==> src/rtl/debug_pkg.sv <==
// Shared types for the debug trace buffer: default sizes, FSM state enum, trace entry.
// Latency: n/a (types only).
// Backpressure: n/a.
// Optional feature macro: TRACE_TIMESTAMP_EN adds an 8-bit step stamp to each entry.
package debug_pkg;

  localparam int DEPTH_DEF = 8;   // trace entries, power of two, 2..16
  localparam int EW_DEF    = 16;  // display width: {alu_byte, res_byte}

  typedef enum logic {
    LIVE   = 1'b0,
    BROWSE = 1'b1
  } trace_state_t;

  typedef struct packed {
    logic [7:0] alu;
    logic [7:0] res;
`ifdef TRACE_TIMESTAMP_EN
    logic [7:0] stamp;
`endif
  } trace_entry_t;

endpackage

==> src/rtl/debug_trace_buffer_ram.sv <==
// trace_ram: DEPTH x trace_entry_t storage, one synchronous write port, one async read port.
// Latency: write lands on the clk edge; read is combinational from the array.
// Backpressure: none; a write is accepted every cycle we is high.
// Ports: clk, we/waddr/wdata (write), raddr/rdata (read). The array has no reset.
module trace_ram
  import debug_pkg::*;
#(
  parameter int DEPTH = DEPTH_DEF
) (
  input  logic                       clk,
  input  logic                       we,
  input  logic [$clog2(DEPTH)-1:0]   waddr,
  input  trace_entry_t               wdata,
  input  logic [$clog2(DEPTH)-1:0]   raddr,
  output trace_entry_t               rdata
);

  trace_entry_t mem [DEPTH];

  always_ff @(posedge clk) begin
    if (we) begin
      mem[waddr] <= wdata;
    end
  end

  assign rdata = mem[raddr];

endmodule

==> src/rtl/debug_trace_buffer.sv <==
// Single-step trace history with a LIVE / BROWSE display pager for a 4-digit display.
// Latency: step is delayed one clk before capture; display outputs are registered (1 clk).
// Backpressure: none; when full the oldest entry is overwritten.
// Ports: clk, reset (async active-low), step/alu_in/res_in (capture), scroll, clear,
//        disp_val/disp_idx/browsing/disp_stamp (display), count (valid entries).
// Optional feature macro: TRACE_TIMESTAMP_EN (8-bit step stamp per entry on disp_stamp).
module debug_trace_buffer
  import debug_pkg::*;
#(
  parameter int DEPTH = DEPTH_DEF,
  parameter int EW    = EW_DEF
) (
  input  logic          clk,
  input  logic          reset,
  input  logic          step,
  input  logic [7:0]    alu_in,
  input  logic [7:0]    res_in,
  input  logic          scroll,
  input  logic          clear,
  output logic [EW-1:0] disp_val,
  output logic [3:0]    disp_idx,
  output logic [4:0]    count,
  output logic          browsing,
  output logic [7:0]    disp_stamp
);

  localparam int              AW       = $clog2(DEPTH);
  localparam logic [AW-1:0]   PTR_ONE  = AW'(1);
  localparam logic [4:0]      CNT_FULL = 5'(DEPTH);

  trace_state_t  state_q, state_d;
  logic [AW-1:0] wr_ptr_q, wr_ptr_d;
  logic [AW-1:0] offset_q, offset_d;
  logic [4:0]    count_q, count_d;
  logic          step_dly_q, step_dly_d;
  logic [EW-1:0] disp_val_q, disp_val_d;
  logic [3:0]    disp_idx_q, disp_idx_d;
  logic          browsing_q, browsing_d;

  logic          wr_en;
  trace_entry_t  wr_entry;
  logic [AW-1:0] rd_addr;
  trace_entry_t  rd_entry;

`ifdef TRACE_TIMESTAMP_EN
  logic [7:0]    stamp_q, stamp_d;
  logic [7:0]    disp_stamp_q, disp_stamp_d;
`endif

  trace_ram #(
    .DEPTH (DEPTH)
  ) u_ram (
    .clk   (clk),
    .we    (wr_en),
    .waddr (wr_ptr_q),
    .wdata (wr_entry),
    .raddr (rd_addr),
    .rdata (rd_entry)
  );

  always_comb begin
    state_d    = state_q;
    wr_ptr_d   = wr_ptr_q;
    offset_d   = offset_q;
    count_d    = count_q;
    // A step pulse arriving with clear is dropped too, so clear never leaves a
    // capture pending for the following cycle.
    step_dly_d = step & ~clear;
    wr_en      = 1'b0;
    wr_entry     = '0;
    wr_entry.alu = alu_in;
    wr_entry.res = res_in;
`ifdef TRACE_TIMESTAMP_EN
    // Entry carries the counter value before this write's increment.
    wr_entry.stamp = stamp_q;
    stamp_d        = stamp_q;
`endif

    if (clear) begin
      state_d  = LIVE;
      wr_ptr_d = '0;
      offset_d = '0;
      count_d  = '0;
`ifdef TRACE_TIMESTAMP_EN
      stamp_d  = '0;
`endif
    end else if (step_dly_q) begin
      wr_en    = 1'b1;
      wr_ptr_d = wr_ptr_q + PTR_ONE;
      if (count_q != CNT_FULL) begin
        count_d = count_q + 5'd1;
      end
`ifdef TRACE_TIMESTAMP_EN
      stamp_d  = stamp_q + 8'd1;
`endif
      // Keep the same entry on screen; once it is the one being overwritten, go LIVE.
      if (state_q == BROWSE) begin
        if (5'(offset_q) + 5'd1 == count_d) begin
          state_d  = LIVE;
          offset_d = '0;
        end else begin
          offset_d = offset_q + PTR_ONE;
        end
      end
    end else if (scroll) begin
      if (state_q == LIVE) begin
        if (count_q != 5'd0) begin
          state_d  = BROWSE;
          offset_d = '0;
        end
      end else if (5'(offset_q) + 5'd1 < count_q) begin
        offset_d = offset_q + PTR_ONE;
      end else begin
        state_d  = LIVE;
        offset_d = '0;
      end
    end

    // Display follows the next state so it changes on the same edge as the FSM.
    // The read address never equals the slot written this cycle (that case goes LIVE),
    // so the async read of the pre-write array is the right data.
    rd_addr    = wr_ptr_d - PTR_ONE - offset_d;
    browsing_d = (state_d == BROWSE);
    if (state_d == BROWSE) begin
      disp_val_d = EW'({rd_entry.alu, rd_entry.res});
      disp_idx_d = 4'(offset_d);
    end else begin
      disp_val_d = EW'({alu_in, res_in});
      disp_idx_d = 4'd0;
    end
`ifdef TRACE_TIMESTAMP_EN
    disp_stamp_d = (state_d == BROWSE) ? rd_entry.stamp : stamp_d;
`endif
  end

  always_ff @(posedge clk or negedge reset) begin
    if (!reset) begin
      state_q      <= LIVE;
      wr_ptr_q     <= '0;
      offset_q     <= '0;
      count_q      <= '0;
      step_dly_q   <= 1'b0;
      disp_val_q   <= '0;
      disp_idx_q   <= '0;
      browsing_q   <= 1'b0;
`ifdef TRACE_TIMESTAMP_EN
      stamp_q      <= '0;
      disp_stamp_q <= '0;
`endif
    end else begin
      state_q      <= state_d;
      wr_ptr_q     <= wr_ptr_d;
      offset_q     <= offset_d;
      count_q      <= count_d;
      step_dly_q   <= step_dly_d;
      disp_val_q   <= disp_val_d;
      disp_idx_q   <= disp_idx_d;
      browsing_q   <= browsing_d;
`ifdef TRACE_TIMESTAMP_EN
      stamp_q      <= stamp_d;
      disp_stamp_q <= disp_stamp_d;
`endif
    end
  end

  assign disp_val = disp_val_q;
  assign disp_idx = disp_idx_q;
  assign count    = count_q;
  assign browsing = browsing_q;
`ifdef TRACE_TIMESTAMP_EN
  assign disp_stamp = disp_stamp_q;
`else
  assign disp_stamp = 8'd0;
`endif

endmodule

==> config.mk <==
export PLATFORM = asap7
export DESIGN_NAME = debug_trace_buffer
export DESIGN_NICKNAME = d
export VERILOG_FILES = /design/src/rtl/debug_pkg.sv /design/src/rtl/debug_trace_buffer_ram.sv /design/src/rtl/debug_trace_buffer.sv
export SDC_FILE = /design/constraint.sdc
export NUM_CORES = 1
export LEC_CHECK = 0
export ABC_CLOCK_PERIOD_IN_PS = 1783
export BUFFER_PORTS_ARGS = -buffer_cell BUFx2_ASAP7_75t_R
export CAP_MARGIN = 25
export CORE_UTILIZATION = 30
export CORNER = TC
export CTS_CLUSTER_SIZE = 25
export DETAILED_ROUTE_END_ITERATION = 6
export HOLD_SLACK_MARGIN = 12.0
export PLACE_DENSITY = 0.44
export SETUP_SLACK_MARGIN = 30.0
export SKIP_CTS_REPAIR_TIMING = 1
export SYNTH_ARGS = -nofsm -noshare
export SYNTH_HDL_FRONTEND = slang
export SYNTH_SLANG_ARGS = --single-unit
==> constraint.sdc <==
# times in ps, capacitances in fF
create_clock -name clk -period 1783 [get_ports clk]
set_input_delay 445.75 -clock clk [delete_from_list [all_inputs] [get_ports clk]]
set_output_delay 445.75 -clock clk [all_outputs]
set_load 2 [all_outputs]
==> results of run 1 <==
## area by class of cell
| cell class | instances | area (µm²) | area share [%] |
|---|---|---|---|
| Timing Repair Buffer | 53 | 3.98 | 3.14 |
| Multi-Input combinational cell | 557 | 54.7 | 43.1 |
| Tap cell | 144 | 4.20 | 3.31 |
| Tie cell | 41 | 1.79 | 1.41 |
| Inverter | 131 | 5.73 | 4.51 |
| Clock buffer | 28 | 6.71 | 5.28 |
| Sequential cell | 160 | 49.5 | 39.0 |
| Clock inverter | 4 | 0.394 | 0.310 |
## worst register-to-register path: stages (launching register included)
cell,delay [ps]
DFFASRHQNx1,101
OR3x2,66
OA211x2,43
OR4x1,45
AO31x2,28
AO21x1,23
AOI21x1,12
AO221x1,28
OAI21x1,17
INVx1,24
FAx1,59
BUFx3,89
OR3x1,57
AO21x1,22
OA211x2,36
AND5x1,27
AOI211x1,14
## state kept, by name (all words and copies together) (netlist names)
register,cells
u_ram.mem,128
disp_val,16
count,5
disp_idx,3
offset_q,3
wr_ptr_q,3
browsing,1
step_dly_q,1
## through the flow
step	area (µm²)	std cells	util, %
2_1_floorplan	119	978	-
3_3_place_gp	120	1086	31.4
3_5_place_dp	120	1086	31.4
4_1_cts	127	1118	33.2
5_1_grt	127	1118	33.2
6_report	127	1118	33.2
## path summary, 6_finish.rpt
check | from | end | slack (ps)
hold reg to reg | u_ram.mem[7][1] | u_ram.mem[7][1] | 65
setup / recovery | clear | disp_val[14] | 847
max in group asynchronous | reset | disp_val[2] | 1356
min in group asynchronous | reset | disp_val[10] | 390
hold / removal | u_ram.mem[7][1] | u_ram.mem[7][1] | 65
setup reg to reg | offset_q[0] | disp_val[14] | 1070
## cells by family after synthesis
family	after synthesis	synth area share, %
AO/OA/AOI/OAI	208	18.6
XOR/XNOR	12	1.65
adder cells (fa/ha/maj)	1	0.175
buffers and inverters	220	10.8
flip-flops	160	42.3
other	2	0.0749
AND/OR/NAND/NOR	336	26.4
## placed cells by master, fill, tap and decap left out, types with 15 or more instances in the layout
master,n
NAND2x1,39
DFFHQNx1,128
OR4x1,21
AND2x2,20
NOR2x1,100
DFFASRHQNx1,32
OR5x1,15
INVx1,131
AOI211x1,17
BUFx10,18
TIEHIx1,32
OA211x2,20
BUFx2,46
AO21x1,117
AND3x1,118
OA21x2,38
## power by group through the flow
stage                     combinational, mW  sequential, mW  clock [mW]
after global routing                 0.0461           0.124       0.131
after floorplan                      0.0395           0.126           0
after CTS                            0.0438           0.124       0.127
final                                0.0434           0.124       0.126
after global placement               0.0436           0.127           0
after detailed placement             0.0436           0.127           0
## routing by layer
metal	track usage, %	share of wire, %
M7	0	0
M6	0	0
M5	1.76	1.9
M4	1.55	4.4
M3	12.9	46
M2	16.8	47
==> results.cfg, run 1 <==
[run_status]
status = complete, no violations

[routing]
antenna_left = 0
first_iter_violations = 123
drt-total-wl_um = 2620
vias_per_cell = 7.00
drc = 0
route.m4.wl_um = 114
dr_total_vias = 7822
wl_m2_um = 1240
wl_m3_um = 1220
dr.pass1.iters = 4
wl_per_cell_um = 2.34

[sta]
slew_headroom_pct = 18.3
fin_crit_ps = 936
tightest_slew_ps = 262
fin_crit_sh_pct = 52.5
worst_hold_slack_ps = 65.2
fin_ws_ps = 847
grt_setup_unrepaired = no
skew_ps = 5.72
hold_violations = 0
fin_tns_setup_ps = 0
slew_viol_final = 0
max_freq_mhz = 1070
finalSetupViolCount = 0

[power]
irDropWorstVdd_mv = 0.817
switching_share_pct = 25.2
pwr-share-comb_pct = 14.8
leakage_nw = 109
netSwitchingPower_uw = 73.7
power_uw = 293
internal_power_uw = 219
sequentialPowerShare_pct = 42.3
power_density_mw_per_mm2 = 2310
pwr-share-clk_pct = 42.9

[place]
portBuffers = 45
place_congestion = 0.545
post-place-ws_ps = 755
dp_hpwl_um = 1590

[worst_setup_path]
worstPathRequired_ps = 1842
critical_path_depth = 15
r2r_cells = 16
end_kind = flop
worstPathMaxFanout = 79
worstSetupPathType = in2reg
path_cells = BUFx2 -> INVx1 -> AND2x2 -> NAND2x1 -> AO21x1 -> AO31x2 -> NAND3x2 -> INVx1 -> FAx1 -> BUFx3 -> OR3x1 -> AO21x1 -> OA211x2 -> AND5x1 -> AOI211x1
crit_arrival_ps = 996
critPathSlowestCell = BUFx3
crit_family = buffers and inverters
slowest_delay_ps = 89
startpoint_type = primary input
cp_num_buf_inv = 4

[synthesis]
synth_top_area_share_pct = 32.0
yosysTopAreaCell = DFFHQNx1
syn-instance-count = 939
synthArstFlopShare_pct = 20.0
yosysWarnings = 1
synth.avg_cell_area_um2 = 0.124
ys_types = 41
synth_area_leaders = DFFHQNx1 (32%), DFFASRHQNx1 (10%), AND3x1 (8.8%)
synth.most_common_cell = INVx1
yosys-top-cells-count = INVx1 (131), DFFHQNx1 (128), AND3x1 (118), AO21x1 (117), NOR2x1 (100)
ys_ff_latch = 160
syn_area_um2 = 117
synth_top_flop_cell = DFFHQNx1
synth_seq_area_share_pct = 42.3

[die]
pin_count = 55
core-area_um2 = 382
placementRows = 72
die_width_um = 21.7
initial_core_util_pct = 30.6
die_area_um2 = 472
die_height_um = 21.7

[job]
max_cap_viol_count = 0

[finish]
n_fill_cell = 1877
drive_gt1_share_pct = 19.0
n_antenna_cell = 0
area_growth_pct = 8.69
fin_nets = 983

[clock_tree]
cts.clk_slew.worst_paths_ps = 18
cts_inserted_buffers = 17
cts_tree = built
root_buffer = BUFx4
cts_buffer_depth = 2
cts_sinks = 160
ctsHtreeMaxLevel = 4
clock_latency_ps = 86

[grt]
grt_remaining_overflow = 0
grt_max_degree = 80
grt_pass1_vias = 6979
grt_pass1_wl_um = 3970
track_usage_pct = 6.75

[min_path]
hold_class = reg2reg
min_path_cells = 2
Note: power is estimated with default switching activity, not from simulation.
==> run 2: changes to the inputs <==
--- a/config.mk
+++ b/config.mk
@@ -5,7 +5,7 @@
 export SDC_FILE = /design/constraint.sdc
 export NUM_CORES = 1
 export LEC_CHECK = 0
-export ABC_CLOCK_PERIOD_IN_PS = 1783
+export ABC_CLOCK_PERIOD_IN_PS = 945
 export BUFFER_PORTS_ARGS = -buffer_cell BUFx2_ASAP7_75t_R
 export CAP_MARGIN = 25
 export CORE_UTILIZATION = 30
==> constraint.sdc (replaced) <==
# times in ps, capacitances in fF
create_clock -name clk -period 945 [get_ports clk]
set_input_delay 236.25 -clock clk [delete_from_list [all_inputs] [get_ports clk]]
set_output_delay 236.25 -clock clk [all_outputs]
set_load 2 [all_outputs]
==> run 2 against run 1 <==
Effect of this change:
- flip-flop and latch count did not move
- via count shrank 0.19%
- routed wire length up 0.69%
- count of clock-buffer cells in the layout grew 1
- hold slack worse by 0.39 ps
- sequential power is 89% higher
- die area is the same
- clock power up 75%
- core utilization fell by 0.057 points
- sequential share of layout area is 0.067 points higher
- largest power group is now sequential cells
- highest routed layer unchanged
- critical path depth down 1
- largest cell class unchanged
==> results.cfg, run 2 (synthesis gave the netlist of run 1 again) <==
[sta]
fin_ws_ps = 226
fin_crit_sh_pct = 76.0
tightest_slew_ps = 206
slew_headroom_pct = 35.7
slew_viol_final = 0
hold_violations = 0
fin_tns_setup_ps = 0
grt_setup_unrepaired = no
max_freq_mhz = 1390
worst_hold_slack_ps = 64.8
finalSetupViolCount = 0
skew_ps = 5.46
fin_crit_ps = 719

[finish]
fin_nets = 986
n_fill_cell = 1902
area_growth_pct = 8.50
final_common_cell = INVx1
registers.top_by_ff_count = u_ram.mem
final_cell_mix = INVx1 (131), DFFHQNx1 (128), AND3x1 (118)
ff_latch_area_um2 = 49.5
drive_gt1_share_pct = 19.2
largest_register_ff_count = 128
n_antenna_cell = 0
multi_input_area_um2 = 54.7

[worst_setup_path]
crit_arrival_ps = 790
worstPathMaxFanout = 19
worstPathRequired_ps = 1017
startpoint_type = primary input
end_kind = flop
worstSetupPathType = in2reg

[routing]
route.m4.wl_um = 116
dr.pass1.iters = 4
dr_total_vias = 7807
wl_m3_um = 1190
antenna_left = 0
vias_per_cell = 6.96
wl_m2_um = 1270
drc = 0
drt-total-wl_um = 2640
first_iter_violations = 130
wl_per_cell_um = 2.35

[place]
dp_hpwl_um = 1620
post-place-ws_ps = 145
place_congestion = 0.541
portBuffers = 45

[clock_tree]
cts.clk_slew.worst_paths_ps = 16
cts_sinks = 160
ctsHtreeMaxLevel = 4
cts_inserted_buffers = 17
root_buffer = BUFx4
cts_tree = built
cts_buffer_depth = 2
clock_latency_ps = 86

[run_status]
status = complete, no violations

[die]
placementRows = 72
core-area_um2 = 382
die_area_um2 = 472
die_height_um = 21.7
die_width_um = 21.7
pin_count = 55
initial_core_util_pct = 30.6

[grt]
track_usage_pct = 6.81
grt_pass1_vias = 7177
grt_max_degree = 80
grt_pass1_wl_um = 4020
grt_remaining_overflow = 0

[job]
max_cap_viol_count = 0

[power]
irDropWorstVdd_mv = 1.19
power_uw = 537
leakage_nw = 108
power_density_mw_per_mm2 = 4240

[min_path]
hold_class = reg2reg
-- run 2: cell count changes in the layout (fill, tap and decap cells not counted) --
| cell | delta |
|---|---|
| BUFx10 | -1 |
| BUFx2 | +3 |
| BUFx24 | -1 |
| BUFx3 | +2 |
| BUFx4f | -1 |
| BUFx6f | +1 |
| BUFx8 | +1 |
| INVx3 | +2 |
| INVx5 | -2 |
| INVx6 | -1 |
-- run 2: per-stage QoR --
stage / utilization (%) / std cells / instance area (µm²)
after floorplan: - / 978 / 119
after detailed placement: 31.5 / 1089 / 120
after CTS: 33.2 / 1121 / 127
after global routing: 33.2 / 1121 / 127
after global placement: 31.5 / 1089 / 120
final: 33.2 / 1121 / 127
-- run 2: final timing paths --
kind,from,end,slack (ps),depth (start not counted)
max in group asynchronous,reset,disp_val[2],721,1
min,u_ram.mem[7][0],u_ram.mem[7][0],65,2
min in group asynchronous,reset,disp_val[8],181,1
min reg2reg,u_ram.mem[7][0],u_ram.mem[7][0],65,2
max reg2reg,offset_q[0],disp_val[0],242,13
max,clear,disp_val[0],226,14
-- run 2: final cells by class --
type,count,share of cell area [%]
multi-input combinational,557,43.2
sequential,160,39.0
clock buffer,29,5.00
inverter,131,4.52
timing repair buffer,56,3.39
tap,144,3.31
tie,41,1.41
clock inverter,3,0.173
-- run 2: power by group --
part | total [mW] | internal [mW] | switching, mW | leakage (nW)
sequential | 0.234 | 0.220 | 0.0139 | 33.1
combinational | 0.0822 | 0.0402 | 0.0419 | 65.6
clock | 0.221 | 0.142 | 0.0791 | 9.80
total | 0.537 | 0.402 | 0.135 | 108
-- run 2: per-layer routing --
layer | vias up | GRT usage [%] | part of all wire, %
M1 | 3099 | - | -
M2 | 4409 | 17.4 | 48
M3 | 257 | 12.6 | 45
M4 | 42 | 1.52 | 4.4
M5 | 0 | 1.85 | 2.2
M6 | 0 | 0 | 0
M7 | - | 0 | 0
-- run 2: critical path, cell delays in order --
cell     delay (ps)
BUFx2            24
INVx1            33
AND2x2           31
NAND2x1          10
AO21x1           25
AO31x2           36
NAND3x2          56
INVx1            27
FAx1             64
INVx1            73
BUFx3            54
AND3x1           25
OR5x1            45
OA211x2          38
==> run 3: changes to the inputs <==
--- a/config.mk
+++ b/config.mk
@@ -5,7 +5,7 @@
 export SDC_FILE = /design/constraint.sdc
 export NUM_CORES = 1
 export LEC_CHECK = 0
-export ABC_CLOCK_PERIOD_IN_PS = 945
+export ABC_CLOCK_PERIOD_IN_PS = 600
 export BUFFER_PORTS_ARGS = -buffer_cell BUFx2_ASAP7_75t_R
 export CAP_MARGIN = 25
 export CORE_UTILIZATION = 30
@@ -13,7 +13,7 @@
 export CTS_CLUSTER_SIZE = 25
 export DETAILED_ROUTE_END_ITERATION = 6
 export HOLD_SLACK_MARGIN = 12.0
-export PLACE_DENSITY = 0.44
+export PLACE_DENSITY = 0.46
 export SETUP_SLACK_MARGIN = 30.0
 export SKIP_CTS_REPAIR_TIMING = 1
 export SYNTH_ARGS = -nofsm -noshare
==> constraint.sdc (replaced) <==
# times in ps, capacitances in fF
create_clock -name clk -period 600 [get_ports clk]
set_input_delay 150 -clock clk [delete_from_list [all_inputs] [get_ports clk]]
set_output_delay 150 -clock clk [all_outputs]
set_load 2 [all_outputs]
==> run 3 against run 2 <==
Effect of this change:
- combinational power is 65% higher
- hold slack barely moved
- non-clock buffer count grew 33
- critical path type is now reg2reg
- largest cell class unchanged
==> results.cfg, run 3 (synthesis gave the netlist of run 1 again) <==
[sta]
fin_crit_sh_pct = 94.5
fin_crit_ps = 567
fin_tns_setup_ps = 0
slew_viol_final = 0
finalSetupViolCount = 0
fin_ws_ps = 32.8
worst_hold_slack_ps = 64.9
skew_ps = 5.47
grt_setup_unrepaired = yes
max_freq_mhz = 1760
tightest_slew_ps = 206
slew_headroom_pct = 35.8
hold_violations = 0

[place]
post-place-ws_ps = 16.8
portBuffers = 45
dp_hpwl_um = 1620
place_congestion = 0.539
placed_area_um2 = 122
dp_cells = 1108

[finish]
stdcell_area_um2 = 131
n_antenna_cell = 0
final_common_cell = INVx1
largest_register_ff_count = 128
n_fill_cell = 1904
fin_nets = 1019
final_cell_mix = INVx1 (129), DFFHQNx1 (128), AND3x1 (118)
drive_gt1_share_pct = 22.4
area_growth_pct = 12.3
layoutNonFillerInstCount = 1154
registers.top_by_ff_count = u_ram.mem

[power]
pwr-share-clk_pct = 38.9
sequentialPowerShare_pct = 44.6
leakage_nw = 116
switching_share_pct = 28.3
irDropWorstVdd_mv = 1.85
netSwitchingPower_uw = 233
internal_power_uw = 590
power_density_mw_per_mm2 = 6270
pwr-share-comb_pct = 16.5

[routing]
vias_per_cell = 6.85
drc = 0
dr_total_vias = 7906
antenna_left = 0
wl_per_cell_um = 2.34
drt-total-wl_um = 2700
first_iter_violations = 170
dr.pass1.iters = 2

[die]
placementRows = 72
die_height_um = 21.7
core-area_um2 = 382
initial_core_util_pct = 30.6
die_area_um2 = 472
pin_count = 55
die_width_um = 21.7

[clock_tree]
cts_inserted_buffers = 17
cts_sinks = 160
cts.clk_slew.worst_paths_ps = 18
root_buffer = BUFx4
cts_tree = built
cts_buffer_depth = 2
clock_latency_ps = 87
ctsHtreeMaxLevel = 4

[worst_setup_path]
path_cells = OR3x2 -> OA211x2 -> OR4x1 -> AO31x2 -> AO21x1 -> AOI21x1 -> AO221x1 -> OAI21x1 -> INVx2 -> FAx1 -> BUFx3 -> BUFx12f -> AND3x1 -> OR5x1 -> OA211x2
worstPathMaxFanout = 75
timing.rr.start = offset_q[2]
critPathSlowestCell = DFFASRHQNx1
crit_top_cell = OA211x2
worstSetupPathType = reg2reg
crit_arrival_ps = 645
worstReg2RegEnd = disp_val[4]
slowest_delay_ps = 72
rrSetupSlack_ps = 33
r2r_cells = 15
end_kind = flop
worstPathRequired_ps = 678
startpoint_type = flop

[grt]
grt_pass1_wl_um = 4050
track_usage_pct = 6.82
grt_pass1_vias = 7237
grt_max_degree = 76
grt_remaining_overflow = 0

[min_path]
holdPathEnd = u_ram.mem[7][10]
hp-start = u_ram.mem[7][10]
min_path_cells = 2
hold_class = reg2reg

[run_status]
status = complete, no violations

[job]
max_cap_viol_count = 0
run 3: how the worst max path moves through the flow:
stage / slack, ps / cells after the start / startpoint / end
2_1_floorplan: 32 / 15 / clear / disp_val[11]
3_3_place_gp: 19 / 15 / clear / disp_val[1]
3_5_place_dp: 17 / 15 / clear / disp_val[1]
4_1_cts: 15 / 16 / offset_q[1] / disp_val[0]
5_1_grt: 20 / 16 / offset_q[0] / disp_val[3]
6_report: 33 / 15 / offset_q[2] / disp_val[4]
run 3: stage by stage:
step,total power [mW],utilization [%]
4_1_cts,0.825,33.8
3_3_place_gp,0.510,32.0
5_1_grt,0.847,34.3
6_report,0.823,34.3
3_5_place_dp,0.510,32.0
2_1_floorplan,0.493,-
run 3: worst max-delay path, delay by kind of cell, from the launching register on:
family                   cells  cell delay [ps]
AO/OA/AOI/OAI                7              185
adder cells (fa/ha/maj)      1               40
buffers and inverters        3               72
flip-flops                   1               72
AND/OR/NAND/NOR              4              168
run 3: per-layer routing:
layer,part of all wire [%],wire [µm],GRT usage [%]
M2,46,1230,16.9
M3,47,1260,13.1
M4,6.3,169,2.13
M5,1.3,34,1.18
M6,0,0,0
M7,0,0,0
run 3: power by group through the flow:
| stage | Clock [mW] | Sequential [mW] | Combinational (mW) |
|---|---|---|---|
| 2_1_floorplan | 0 | 0.375 | 0.118 |
| 3_3_place_gp | 0 | 0.378 | 0.132 |
| 3_5_place_dp | 0 | 0.378 | 0.132 |
| 4_1_cts | 0.325 | 0.368 | 0.132 |
| 5_1_grt | 0.335 | 0.369 | 0.144 |
| 6_report | 0.320 | 0.367 | 0.136 |
run 3: cell type report:
cell class | count | area [µm²] | share of cell area (%)
Multi-Input combinational cell | 557 | 55.1 | 42.0
Sequential cell | 160 | 49.5 | 37.7
Timing Repair Buffer | 89 | 7.98 | 6.08
Inverter | 131 | 5.76 | 4.39
Clock buffer | 21 | 4.65 | 3.54
Tap cell | 144 | 4.20 | 3.20
Clock inverter | 11 | 2.27 | 1.73
Tie cell | 41 | 1.79 | 1.37
